==> src/rtl/busy_timer.sv <==
// Programmable busy/hold-off timer with one-shot, retrigger and periodic modes plus abort.
// Define BUSY_TIMER_PRESCALE_EN to add the i_prescale port and a tick prescaler.
module busy_timer #(
    parameter int unsigned WIDTH          = 16,
    parameter int unsigned DEFAULT_AMOUNT = 22,
    parameter int unsigned PRESCALE_W     = 8
) (
    input  logic                  i_clk,
    input  logic                  i_reset_n,
    input  logic                  i_start,
    input  logic [WIDTH-1:0]      i_amount,
    input  logic [1:0]            i_mode,
    input  logic                  i_abort,
`ifdef BUSY_TIMER_PRESCALE_EN
    input  logic [PRESCALE_W-1:0] i_prescale,
`endif
    output logic                  o_busy,
    output logic                  o_done,
    output logic                  o_start_ack,
    output logic [WIDTH-1:0]      o_count
);

    typedef enum logic {
        IDLE,
        RUN
    } state_t;

    typedef enum logic [1:0] {
        MODE_ONESHOT  = 2'b00,
        MODE_RETRIG   = 2'b01,
        MODE_PERIODIC = 2'b10,
        MODE_ONESHOT3 = 2'b11
    } mode_t;

    localparam logic [WIDTH-1:0] ONE = WIDTH'(1);

    if (DEFAULT_AMOUNT < 1 || PRESCALE_W < 1 || (64'(DEFAULT_AMOUNT) >> WIDTH) != 0) begin : g_param_check
        $error("busy_timer: DEFAULT_AMOUNT must be in 1..2^WIDTH-1 and PRESCALE_W >= 1");
    end

    state_t           state, state_next;
    mode_t            mode_lat, mode_next;
    logic [WIDTH-1:0] amount_lat, amount_next;
    logic [WIDTH-1:0] count, count_next;
    logic             done_next, ack_next;
    logic [WIDTH-1:0] amount_eff;
    logic             accept;
    logic             tick;

`ifdef BUSY_TIMER_PRESCALE_EN
    logic [PRESCALE_W-1:0] presc, presc_next;
    logic [PRESCALE_W-1:0] presc_lat, presc_lat_next;

    assign tick = (presc == presc_lat);
`else
    assign tick = 1'b1;
`endif

    assign amount_eff = (i_amount == '0) ? WIDTH'(DEFAULT_AMOUNT) : i_amount;
    // A retrigger-mode run keeps accepting starts; other modes only accept from idle.
    assign accept     = i_start && ((state == IDLE) || (mode_lat == MODE_RETRIG));

    always_ff @(posedge i_clk or negedge i_reset_n) begin
        if (!i_reset_n) begin
            state       <= IDLE;
            mode_lat    <= MODE_ONESHOT;
            amount_lat  <= '0;
            count       <= '0;
            o_done      <= 1'b0;
            o_start_ack <= 1'b0;
`ifdef BUSY_TIMER_PRESCALE_EN
            presc       <= '0;
            presc_lat   <= '0;
`endif
        end else begin
            state       <= state_next;
            mode_lat    <= mode_next;
            amount_lat  <= amount_next;
            count       <= count_next;
            o_done      <= done_next;
            o_start_ack <= ack_next;
`ifdef BUSY_TIMER_PRESCALE_EN
            presc       <= presc_next;
            presc_lat   <= presc_lat_next;
`endif
        end
    end

    always_comb begin
        state_next     = state;
        mode_next      = mode_lat;
        amount_next    = amount_lat;
        count_next     = count;
        done_next      = 1'b0;
        ack_next       = 1'b0;
`ifdef BUSY_TIMER_PRESCALE_EN
        presc_next     = presc;
        presc_lat_next = presc_lat;
`endif

        if (i_abort) begin
            state_next = IDLE;
            count_next = '0;
`ifdef BUSY_TIMER_PRESCALE_EN
            presc_next = '0;
`endif
        end else if (accept) begin
            state_next  = RUN;
            mode_next   = mode_t'(i_mode);
            amount_next = amount_eff;
            count_next  = amount_eff - ONE;
            ack_next    = 1'b1;
`ifdef BUSY_TIMER_PRESCALE_EN
            presc_next     = '0;
            presc_lat_next = i_prescale;
`endif
        end else if (state == RUN) begin
`ifdef BUSY_TIMER_PRESCALE_EN
            presc_next = tick ? '0 : presc + 1'b1;
`endif
            if (tick) begin
                if (count != '0) begin
                    count_next = count - ONE;
                end else if (mode_lat == MODE_PERIODIC) begin
                    count_next = amount_lat - ONE;
                    done_next  = 1'b1;
                end else begin
                    state_next = IDLE;
                    done_next  = 1'b1;
                end
            end
        end
    end

    assign o_busy  = (state == RUN);
    assign o_count = count;

endmodule

==> config.mk <==
export PLATFORM = asap7
export DESIGN_NAME = busy_timer
export DESIGN_NICKNAME = d
export VERILOG_FILES = /design/src/rtl/busy_timer.sv
export SDC_FILE = /design/constraint.sdc
export NUM_CORES = 1
export LEC_CHECK = 0
export ABC_CLOCK_PERIOD_IN_PS = 510
export BUFFER_PORTS_ARGS = -buffer_cell BUFx4_ASAP7_75t_R
export CAP_MARGIN = 20
export CORE_UTILIZATION = 50
export CORNER = WC
export CTS_CLUSTER_DIAMETER = 30
export CTS_CLUSTER_SIZE = 10
export DETAILED_ROUTE_END_ITERATION = 7
export GPL_ROUTABILITY_DRIVEN = 0
export GPL_TIMING_DRIVEN = 0
export PLACE_DENSITY = 0.75
export SKIP_CTS_REPAIR_TIMING = 1
export SYNTH_ARGS = -nofsm -noshare
export SYNTH_HDL_FRONTEND = slang
export SYNTH_SLANG_ARGS = --single-unit
==> constraint.sdc <==
# times in ps, capacitances in fF
create_clock -name i_clk -period 510 [get_ports i_clk]
set_input_delay 25.5 -clock i_clk [delete_from_list [all_inputs] [get_ports i_clk]]
set_output_delay 25.5 -clock i_clk [all_outputs]
set_load 2 [all_outputs]
==> results.yml, run 1 <==
sta:
  min_period_ps: 528
  finalCritPeriodShare_pct: 104
  setup_ws_ps: -18.0
  setup_viol: 9
  slew_viol_final: 0
  rsz0062_at_grt: "true"
  slew_headroom_pct: 65.9
  hold_violations: 0
  fin_skew_ps: 9.90
  fmax_mhz: 1890
  worst_pin_slew_ps: 109
  tns_ps: -97.1
run_status:
  run_status: "finished, violations left"
  violations: "setup timing"
clock_network:
  worstSkewPairLatency_ps: 81
  cts-root-buf: "BUFx2"
  clockBufferDepth: 2
  numCtsBuffers: 5
  cts_sinks: 37
  htree_num_levels: 2
  clk_pin_slew_worst_paths_ps: 59
  cts_tree: "built"
grt:
  overflow: 0
  grt_use_total_pct: 10.0
  grt_pass1_wl_microns: 1570
  grt_max_degree: 38
  grt_pass1_vias: 3178
final_layout:
  fin_nets: 460
  area_growth_syn_to_layout_pct: 31.6
  final_cells: 505
  diodes: 0
  post-route-util_pct: 67.4
  drive_gt1_share_pct: 43.3
  fill_cells: 474
logic_synthesis:
  synth_top_cell_by_area: "DFFASRHQNx1"
  synth-main-ff-cell: "DFFASRHQNx1"
  ys_warn_count: 1
  syn-instance-count: 315
  synthTopCellsByArea: "DFFASRHQNx1 34%, OAI22x1 5.7%, AO21x1 5.4%, AND2x2 4.7%, AND3x1 4.7%"
  syn_avg_cell_area_sq_um: 0.130
  async_flop_share_pct: 100
  yosys_register_bits: 37
  yosysSeqAreaShare_pct: 34.3
  synth_area_sq_um: 40.9
  yosys.cell_count.top_type: "INVx1"
  synthTopCellsByCount: "44 x INVx1, 37 x DFFASRHQNx1, 25 x AO21x1"
  synth_cell_types: 35
  synth_top_area_share_pct: 34.3
flow_run:
  drv_cap: 0
hold_path:
  hold_path_end: "amount_lat[9]"
  holdPathStages: 3
  hold_start: "i_amount[9]"
  hp-class: "in -> reg"
power_and_ir_drop:
  clock_power_share_pct: 11.5
  power.total_mw: 0.340
  p_sw_mw: 0.140
  ir_drop_mv: 2.04
  sequentialPowerShare_pct: 26.6
  swShare_pct: 41.1
  p_leak_nw: 574
  p_per_area_nw_per_um2: 6320
  intPower_mw: 0.199
  power_frac_comb_pct: 61.8
routing:
  routed_via_density: 7.28
  drc: 0
  m3_length_microns: 555
  wirelength_microns: 1060
  drt-pass1-iter-count: 3
  antenna_left: 0
  route.m4.wl_microns: 98
  drt_iter0_markers: 69
  wl_per_cell_microns: 2.09
  vias: 3676
  m2Wirelength_microns: 378
floorplan:
  core-area_sq_um: 79.9
  die_w_microns: 11.0
  start_util_pct: 51.2
  chipHeight_microns: 11.0
  io_pins: 41
  dieArea_sq_um: 122
  num_rows: 33
worst_setup_path:
  r2r_end: "o_count[14]"
  arrival_ps: 609
  critical_path.max_fanout: 6
  ff2ff_path_depth: 7
  end_kind: "flop"
  r2r_start: "o_count[7]"
  crit_path_start_kind: "flop"
  reg2reg_slack_ps: -18
  critPathKind: "reg -> reg"
  required_ps: 591
placed_design:
  dp.cells: 455
  io_buffer_count: 38
  dp_hpwl_microns: 791
  dp_slack_ps: -37.7
==> final cells by class <==
| type | instances | area (sq um) | area share [%] |
|---|---|---|---|
| repair buffers | 80 | 7.20 | 13.4 |
| flip-flops and latches | 37 | 14.0 | 26.1 |
| clock buffers | 6 | 0.569 | 1.06 |
| inverters | 46 | 2.04 | 3.79 |
| tie cells | 37 | 1.62 | 3.01 |
| clock inverters | 2 | 0.146 | 0.271 |
| well taps | 66 | 1.92 | 3.58 |
| multi-input cells | 212 | 24.5 | 45.5 |
| plain buffers | 19 | 1.79 | 3.33 |
==> flip-flops by register name, summed over array words and instances, names as in the netlist <==
name	flops
mode_lat	2
o_start_ack	1
o_count	16
amount_lat	16
o_busy	1
o_done	1
==> critical path, cell delays in order (launching register included) <==
cell	delay (ps)
DFFASRHQNx1	121
AND4x1	48
AND2x4	40
AND3x4	47
OA22x2	43
OR5x1	104
OR5x1	84
AO211x2	39
==> layer usage <==
layer,up-vias,share of wire [%],GRT usage (%)
M4,36,9.3,2.10
M7,-,0,0
M5,0,2.3,2.80
M1,1353,-,-
M3,255,53,21.3
M2,2032,36,22.5
M6,0,0,0
==> logic make-up after synthesis <==
logic type	after synthesis	synth area share (%)
compound gates	95	29.2
xor+xnor	3	1.21
buf+inv	65	8.63
flops	37	34.3
other cells	1	0.107
simple gates	114	26.5
==> cells in the final DEF, fill, tap and decap left out, drive strengths merged, types with 10 or more instances in the layout <==
| cell | synthesis | routed |
|---|---|---|
| OA21 | 16 | 16 |
| BUF | 19 | 105 |
| AND5 | 10 | 10 |
| OA22 | 12 | 12 |
| NAND2 | 15 | 15 |
| AND2 | 23 | 23 |
| AND3 | 22 | 22 |
| OAI22 | 16 | 16 |
| OR3 | 15 | 15 |
| AO21 | 26 | 26 |
| TIEHI | 1 | 37 |
| AND4 | 12 | 12 |
| INV | 46 | 48 |
| DFFASRHQN | 37 | 37 |
==> how the worst max path moves through the flow <==
stage | startpoint | cells after the start | slack, ps | endpoint
global placement | mode_lat[0] | 9 | -34 | o_count[14]
CTS | mode_lat[0] | 9 | -49 | o_count[13]
floorplan | mode_lat[0] | 9 | 4 | o_count[13]
global route | mode_lat[0] | 9 | -24 | o_count[12]
detailed placement | mode_lat[0] | 9 | -38 | o_count[14]
finish | o_count[7] | 7 | -18 | o_count[14]
==> power groups by stage <==
| stage | clock network [mW] | logic, mW | registers (mW) |
|---|---|---|---|
| after detailed placement | 0 | 0.176 | 0.0938 |
| after CTS | 0.0402 | 0.176 | 0.0919 |
| final | 0.0391 | 0.210 | 0.0905 |
| after floorplan | 0 | 0.138 | 0.0908 |
| after global placement | 0 | 0.174 | 0.0935 |
| after global routing | 0.0422 | 0.217 | 0.0916 |
==> through the flow <==
| stage | instance area [sq um] | hold slack, ps |
|---|---|---|
| 3_5_place_dp | 48.3 | 62.9 |
| 2_1_floorplan | 42.5 | -2.75 |
| 5_1_grt | 53.8 | 0.662 |
| 3_3_place_gp | 48.3 | 61.6 |
| 6_report | 53.8 | 6.67 |
| 4_1_cts | 49.0 | -38.7 |
Power figures use the tool's default switching activity.
==> run 2: changes to the inputs <==
--- a/config.mk
+++ b/config.mk
@@ -15,6 +15,7 @@
 export DETAILED_ROUTE_END_ITERATION = 7
 export GPL_ROUTABILITY_DRIVEN = 0
 export GPL_TIMING_DRIVEN = 0
+export MAX_ROUTING_LAYER = M5
 export PLACE_DENSITY = 0.75
 export SKIP_CTS_REPAIR_TIMING = 1
 export SYNTH_ARGS = -nofsm -noshare
==> results.yml, run 2 (same netlist as run 1, synthesis figures left out) <==
sta:
  slew_headroom_pct: 65.5
  worst_pin_slew_ps: 111
  rsz0062_at_grt: "true"
  setup_viol: 8
  fin_skew_ps: 9.35
  slew_viol_final: 0
  min_period_ps: 522
  fmax_mhz: 1910
  hold_violations: 0
  setup_ws_ps: -12.3
  finalCritPeriodShare_pct: 102
final_layout:
  drive_gt1_share_pct: 43.8
  final_cells: 511
  diodes: 0
  post-route-util_pct: 67.7
  area_growth_syn_to_layout_pct: 32.3
  layout_common_cells: "59 x BUFx2, 44 x INVx1, 38 x BUFx4"
  layout_commonest_cell: "BUFx2"
  design_area_sq_um: 54.1
  fin_nets: 466
routing:
  antenna_left: 0
  drt_iter0_markers: 83
  wirelength_microns: 1060
  drc: 0
  routed_via_density: 7.15
  vias: 3656
  drt-pass1-iter-count: 4
  wl_per_cell_microns: 2.07
clock_network:
  clk_pin_slew_worst_paths_ps: 57
  clockBufferDepth: 2
  cts-root-buf: "BUFx2"
  cts_sinks: 37
  htree_num_levels: 2
  numCtsBuffers: 5
  cts_tree: "built"
  worstSkewPairLatency_ps: 81
floorplan:
  chipHeight_microns: 11.0
  die_w_microns: 11.0
  num_rows: 33
  io_pins: 41
  core-area_sq_um: 79.9
  dieArea_sq_um: 122
  start_util_pct: 51.2
placed_design:
  place_area_sq_um: 48.3
  dp_hpwl_microns: 791
  io_buffer_count: 38
  dp.cells: 455
worst_setup_path:
  critical_path_buf_inv_count: 4
  reg2reg_slack_ps: -12
  crit_cells: 10
  critPathTopFamily: "simple AND/OR/NAND/NOR gates"
  end_kind: "flop"
  startpoint: "mode_lat[0]"
  cp_common_cell: "BUFx6f"
  critPathKind: "reg -> reg"
  r2r_start: "mode_lat[0]"
  ff2ff_path_depth: 10
  critical_path.max_fanout: 8
  critPathSlowestCell: "DFFASRHQNx1"
  r2r_end: "o_count[11]"
  required_ps: 566
  critPathCapture: "o_count[11]"
  arrival_ps: 578
  crit_path_start_kind: "flop"
  crit_chain: "INVx2 -> AO21x2 -> BUFx6f -> AO21x1 -> OAI22x1 -> AND5x2 -> BUFx6f -> BUFx6f -> AND4x1 -> OR3x1"
  slowest_delay_ps: 113
run_status:
  run_status: "finished, violations left"
  violations: "setup timing"
grt:
  grt_use_total_pct: 13.1
  grt_max_degree: 38
  overflow: 0
  grt_pass1_wl_microns: 1570
  grt_pass1_vias: 3152
power_and_ir_drop:
  p_leak_nw: 575
  ir_drop_mv: 2.05
  p_per_area_nw_per_um2: 6290
flow_run:
  drv_cap: 0
hold_path:
  hp-class: "in -> reg"
## run 2: cell type report
cell class	instances	area, sq um
sequential	37	14.0
multi-input combinational	212	24.4
tie	37	1.62
tap	66	1.92
clock inverter	2	0.146
buffer	19	1.76
inverter	46	2.04
fill	464	25.8
timing repair buffer	86	7.63
clock buffer	6	0.569
## run 2: tightest hold or removal path: cells and delay by family
family	cells	cell delay, ps
buf+inv	1	37
simple gates	1	31
compound gates	1	27
## run 2: layer usage
layer / share of wire [%] / vias to the layer above / global-route usage, % / wire length (microns)
M5: 2.6 / 0 / 2.59 / 27
M1: - / 1364 / - / -
M3: 52 / 238 / 21.4 / 550
M6: 0 / 0 / - / 0
M2: 36 / 2022 / 23.0 / 385
M4: 8.9 / 32 / 1.64 / 94
M7: 0 / - / - / 0
## run 2: metrics by stage
step | power, mW | hold slack (ps) | TNS [ps] | setup WS, ps
CTS | 0.308 | -38.7 | -336 | -48.7
global route | 0.351 | 3.52 | -167 | -26.8
detailed placement | 0.269 | 62.9 | -232 | -37.8
finish | 0.340 | 8.62 | -71.0 | -12.3
global placement | 0.268 | 61.7 | -195 | -33.8
floorplan | 0.229 | -2.75 | 0 | 4.03
## run 2: power breakdown
part           switching, mW  internal, mW
logic                  0.105         0.105
clock network         0.0238        0.0157
registers             0.0111        0.0794
total                  0.140         0.200
## run 2: worst min path at each step
stage	start	to	slack [ps]	cells after the start
final	i_amount[0]	amount_lat[0]	9	3
after global routing	i_amount[0]	amount_lat[0]	4	3
after CTS	i_reset_n	o_count[14]	-39	1
after detailed placement	i_reset_n	o_count[5]	63	1
after global placement	i_reset_n	o_count[4]	62	1
after floorplan	i_reset_n	amount_lat[0]	-3	0
==> run 3: changes to the inputs <==
--- a/config.mk
+++ b/config.mk
@@ -5,9 +5,9 @@
 export SDC_FILE = /design/constraint.sdc
 export NUM_CORES = 1
 export LEC_CHECK = 0
+export ABC_AREA = 1
 export ABC_CLOCK_PERIOD_IN_PS = 510
 export BUFFER_PORTS_ARGS = -buffer_cell BUFx4_ASAP7_75t_R
-export CAP_MARGIN = 20
 export CORE_UTILIZATION = 50
 export CORNER = WC
 export CTS_CLUSTER_DIAMETER = 30
==> results.yml, run 3 <==
worst_setup_path:
  critical_path_buf_inv_count: 1
  critical_path.max_fanout: 6
  arrival_ps: 582
  crit_path_start_kind: "flop"
  critPathKind: "reg -> reg"
  required_ps: 561
  critPathTopFamily: "simple AND/OR/NAND/NOR gates"
  slowest_delay_ps: 124
  critPathSlowestCell: "DFFASRHQNx1"
  crit_chain: "NAND2x1 -> NOR2x1 -> NAND2x2 -> NOR2x2 -> INVx3 -> NOR2x1 -> OAI21x1 -> NAND2x2 -> NOR2x2 -> NAND2x2 -> OAI21x1 -> NAND2x1 -> OAI21x1"
  end_kind: "flop"
floorplan:
  io_pins: 41
  core-area_sq_um: 79.9
  die_w_microns: 11.0
  dieArea_sq_um: 122
  chipHeight_microns: 11.0
  num_rows: 33
  start_util_pct: 51.0
clock_network:
  cts_sinks: 37
  htree_num_levels: 2
  numCtsBuffers: 5
  clockBufferDepth: 2
  cts_tree: "built"
  cts-root-buf: "BUFx2"
  worstSkewPairLatency_ps: 79
  clk_pin_slew_worst_paths_ps: 53
sta:
  tns_ps: -125
  finalCritPeriodShare_pct: 104
  setup_ws_ps: -20.9
  slew_headroom_pct: 56.1
  worst_pin_slew_ps: 140
  hold_ws_ps: 4.70
  slew_viol_final: 0
  fin_skew_ps: 6.95
  setup_viol: 13
  fmax_mhz: 1880
  rsz0062_at_grt: "true"
  hold_violations: 0
  min_period_ps: 531
logic_synthesis:
  synthTopCellsByArea: "DFFASRHQNx1 34%, NOR2x1 13%, NAND2x1 11%, OAI21x1 6.6%, INVx1 5.6%"
  yosys.cell_count.top_type: "NOR2x1"
  syn-instance-count: 330
  synth_top_area_share_pct: 34.4
  synthSimpleGateAreaFrac_pct: 36.3
  synth-main-ff-cell: "DFFASRHQNx1"
  synth-compound-area-share_pct: 18.1
  synth_top_cell_by_area: "DFFASRHQNx1"
  yosys_register_bits: 37
  synth_comb_area_leader: "simple AND/OR/NAND/NOR gates"
  synth_area_sq_um: 40.7
  ys_warn_count: 1
  synth_fa_ha_area_share_pct: 0
  syn_avg_cell_area_sq_um: 0.123
  async_flop_share_pct: 100
  synthTopCellsByCount: "59 x NOR2x1, 52 x INVx1, 52 x NAND2x1"
  synth_cell_types: 30
  yosysSeqAreaShare_pct: 34.4
  synth-xor-area-share_pct: 2.40
grt:
  overflow: 0
  grt_use_total_pct: 11.0
  grt_max_degree: 38
  grt_pass1_vias: 2693
  grt_pass1_wl_microns: 1310
placed_design:
  dp_slack_ps: -44.4
  dp.cells: 472
  io_buffer_count: 40
  dp_hpwl_microns: 645
final_layout:
  layout_common_cells: "57 x NOR2x1, 49 x INVx1, 47 x NAND2x1"
  layout_commonest_cell: "NOR2x1"
  drive_gt1_share_pct: 33.2
  diodes: 0
  fin_nets: 480
  final_cells: 524
  area_growth_syn_to_layout_pct: 30.6
routing:
  drc: 0
  drt_iter0_markers: 32
  drt-pass1-iter-count: 3
  wirelength_microns: 847
  routed_via_density: 5.86
  antenna_left: 0
  wl_per_cell_microns: 1.62
  vias: 3072
run_status:
  run_status: "finished, violations left"
  violations: "setup timing"
power_and_ir_drop:
  p_per_area_nw_per_um2: 5540
  p_leak_nw: 536
  ir_drop_mv: 1.59
  power.total_mw: 0.295
flow_run:
  drv_cap: 0
hold_path:
  hp-class: "in -> reg"
run 3: area by class of cell:
type | count | area, sq um
Sequential cell | 37 | 14.0
Fill cell | 472 | 26.7
Timing Repair Buffer | 85 | 7.71
Inverter | 56 | 2.58
Multi-Input combinational cell | 227 | 23.7
Clock buffer | 7 | 0.612
Buffer | 9 | 1.05
Tie cell | 37 | 1.62
Tap cell | 66 | 1.92
run 3: stage by stage:
| step | util (%) | cell area (sq um) |
|---|---|---|
| after global routing | 66.6 | 53.2 |
| after detailed placement | 60.5 | 48.3 |
| after global placement | 60.5 | 48.3 |
| after floorplan | - | 42.3 |
| final | 66.6 | 53.2 |
| after CTS | 61.3 | 48.9 |
run 3: cell families (layout without fill, tap and decap cells):
group                  count (synthesis)  after routing
XOR/XNOR                               6              6
flip-flops                            37             37
AND/OR/NAND/NOR                      155            155
other                                  1             37
buffers and inverters                 65            157
AO/OA/AOI/OAI                         66             66
run 3: worst reg2reg max path, stage by stage (launching register included):
cell and delay [ps]:
DFFASRHQNx1 124, NAND2x1 33, NOR2x1 27, NAND2x2 29
NOR2x2 36, INVx3 26, NOR2x1 22, OAI21x1 51
NAND2x2 34, NOR2x2 36, NAND2x2 26, OAI21x1 23
NAND2x1 17, OAI21x1 20
run 3: layer usage:
metal  GRT usage [%]  wire length (microns)
M2              19.6                    327
M3              17.4                    441
M4              1.97                     55
M5              2.05                     23
M6                 -                      0
M7                 -                      0
run 3: power by group:
| part | switching, mW | internal (mW) | leakage (nW) | total (mW) |
|---|---|---|---|---|
| clock network | 0.0220 | 0.0145 | 8.96 | 0.0365 |
| logic | 0.0955 | 0.0788 | 447 | 0.175 |
| registers | 0.0125 | 0.0712 | 80.1 | 0.0838 |
run 3: path summary, 6_finish.rpt:
kind,from,to,slack [ps],cells after the start
max in group asynchronous,i_reset_n,amount_lat[10],452,4
hold / removal,i_amount[1],amount_lat[1],5,4
hold reg to reg,amount_lat[1],amount_lat[1],86,1
setup reg to reg,o_count[6],o_count[12],-21,13
min in group asynchronous,i_reset_n,o_count[3],15,4
setup / recovery,o_count[6],o_count[12],-21,13
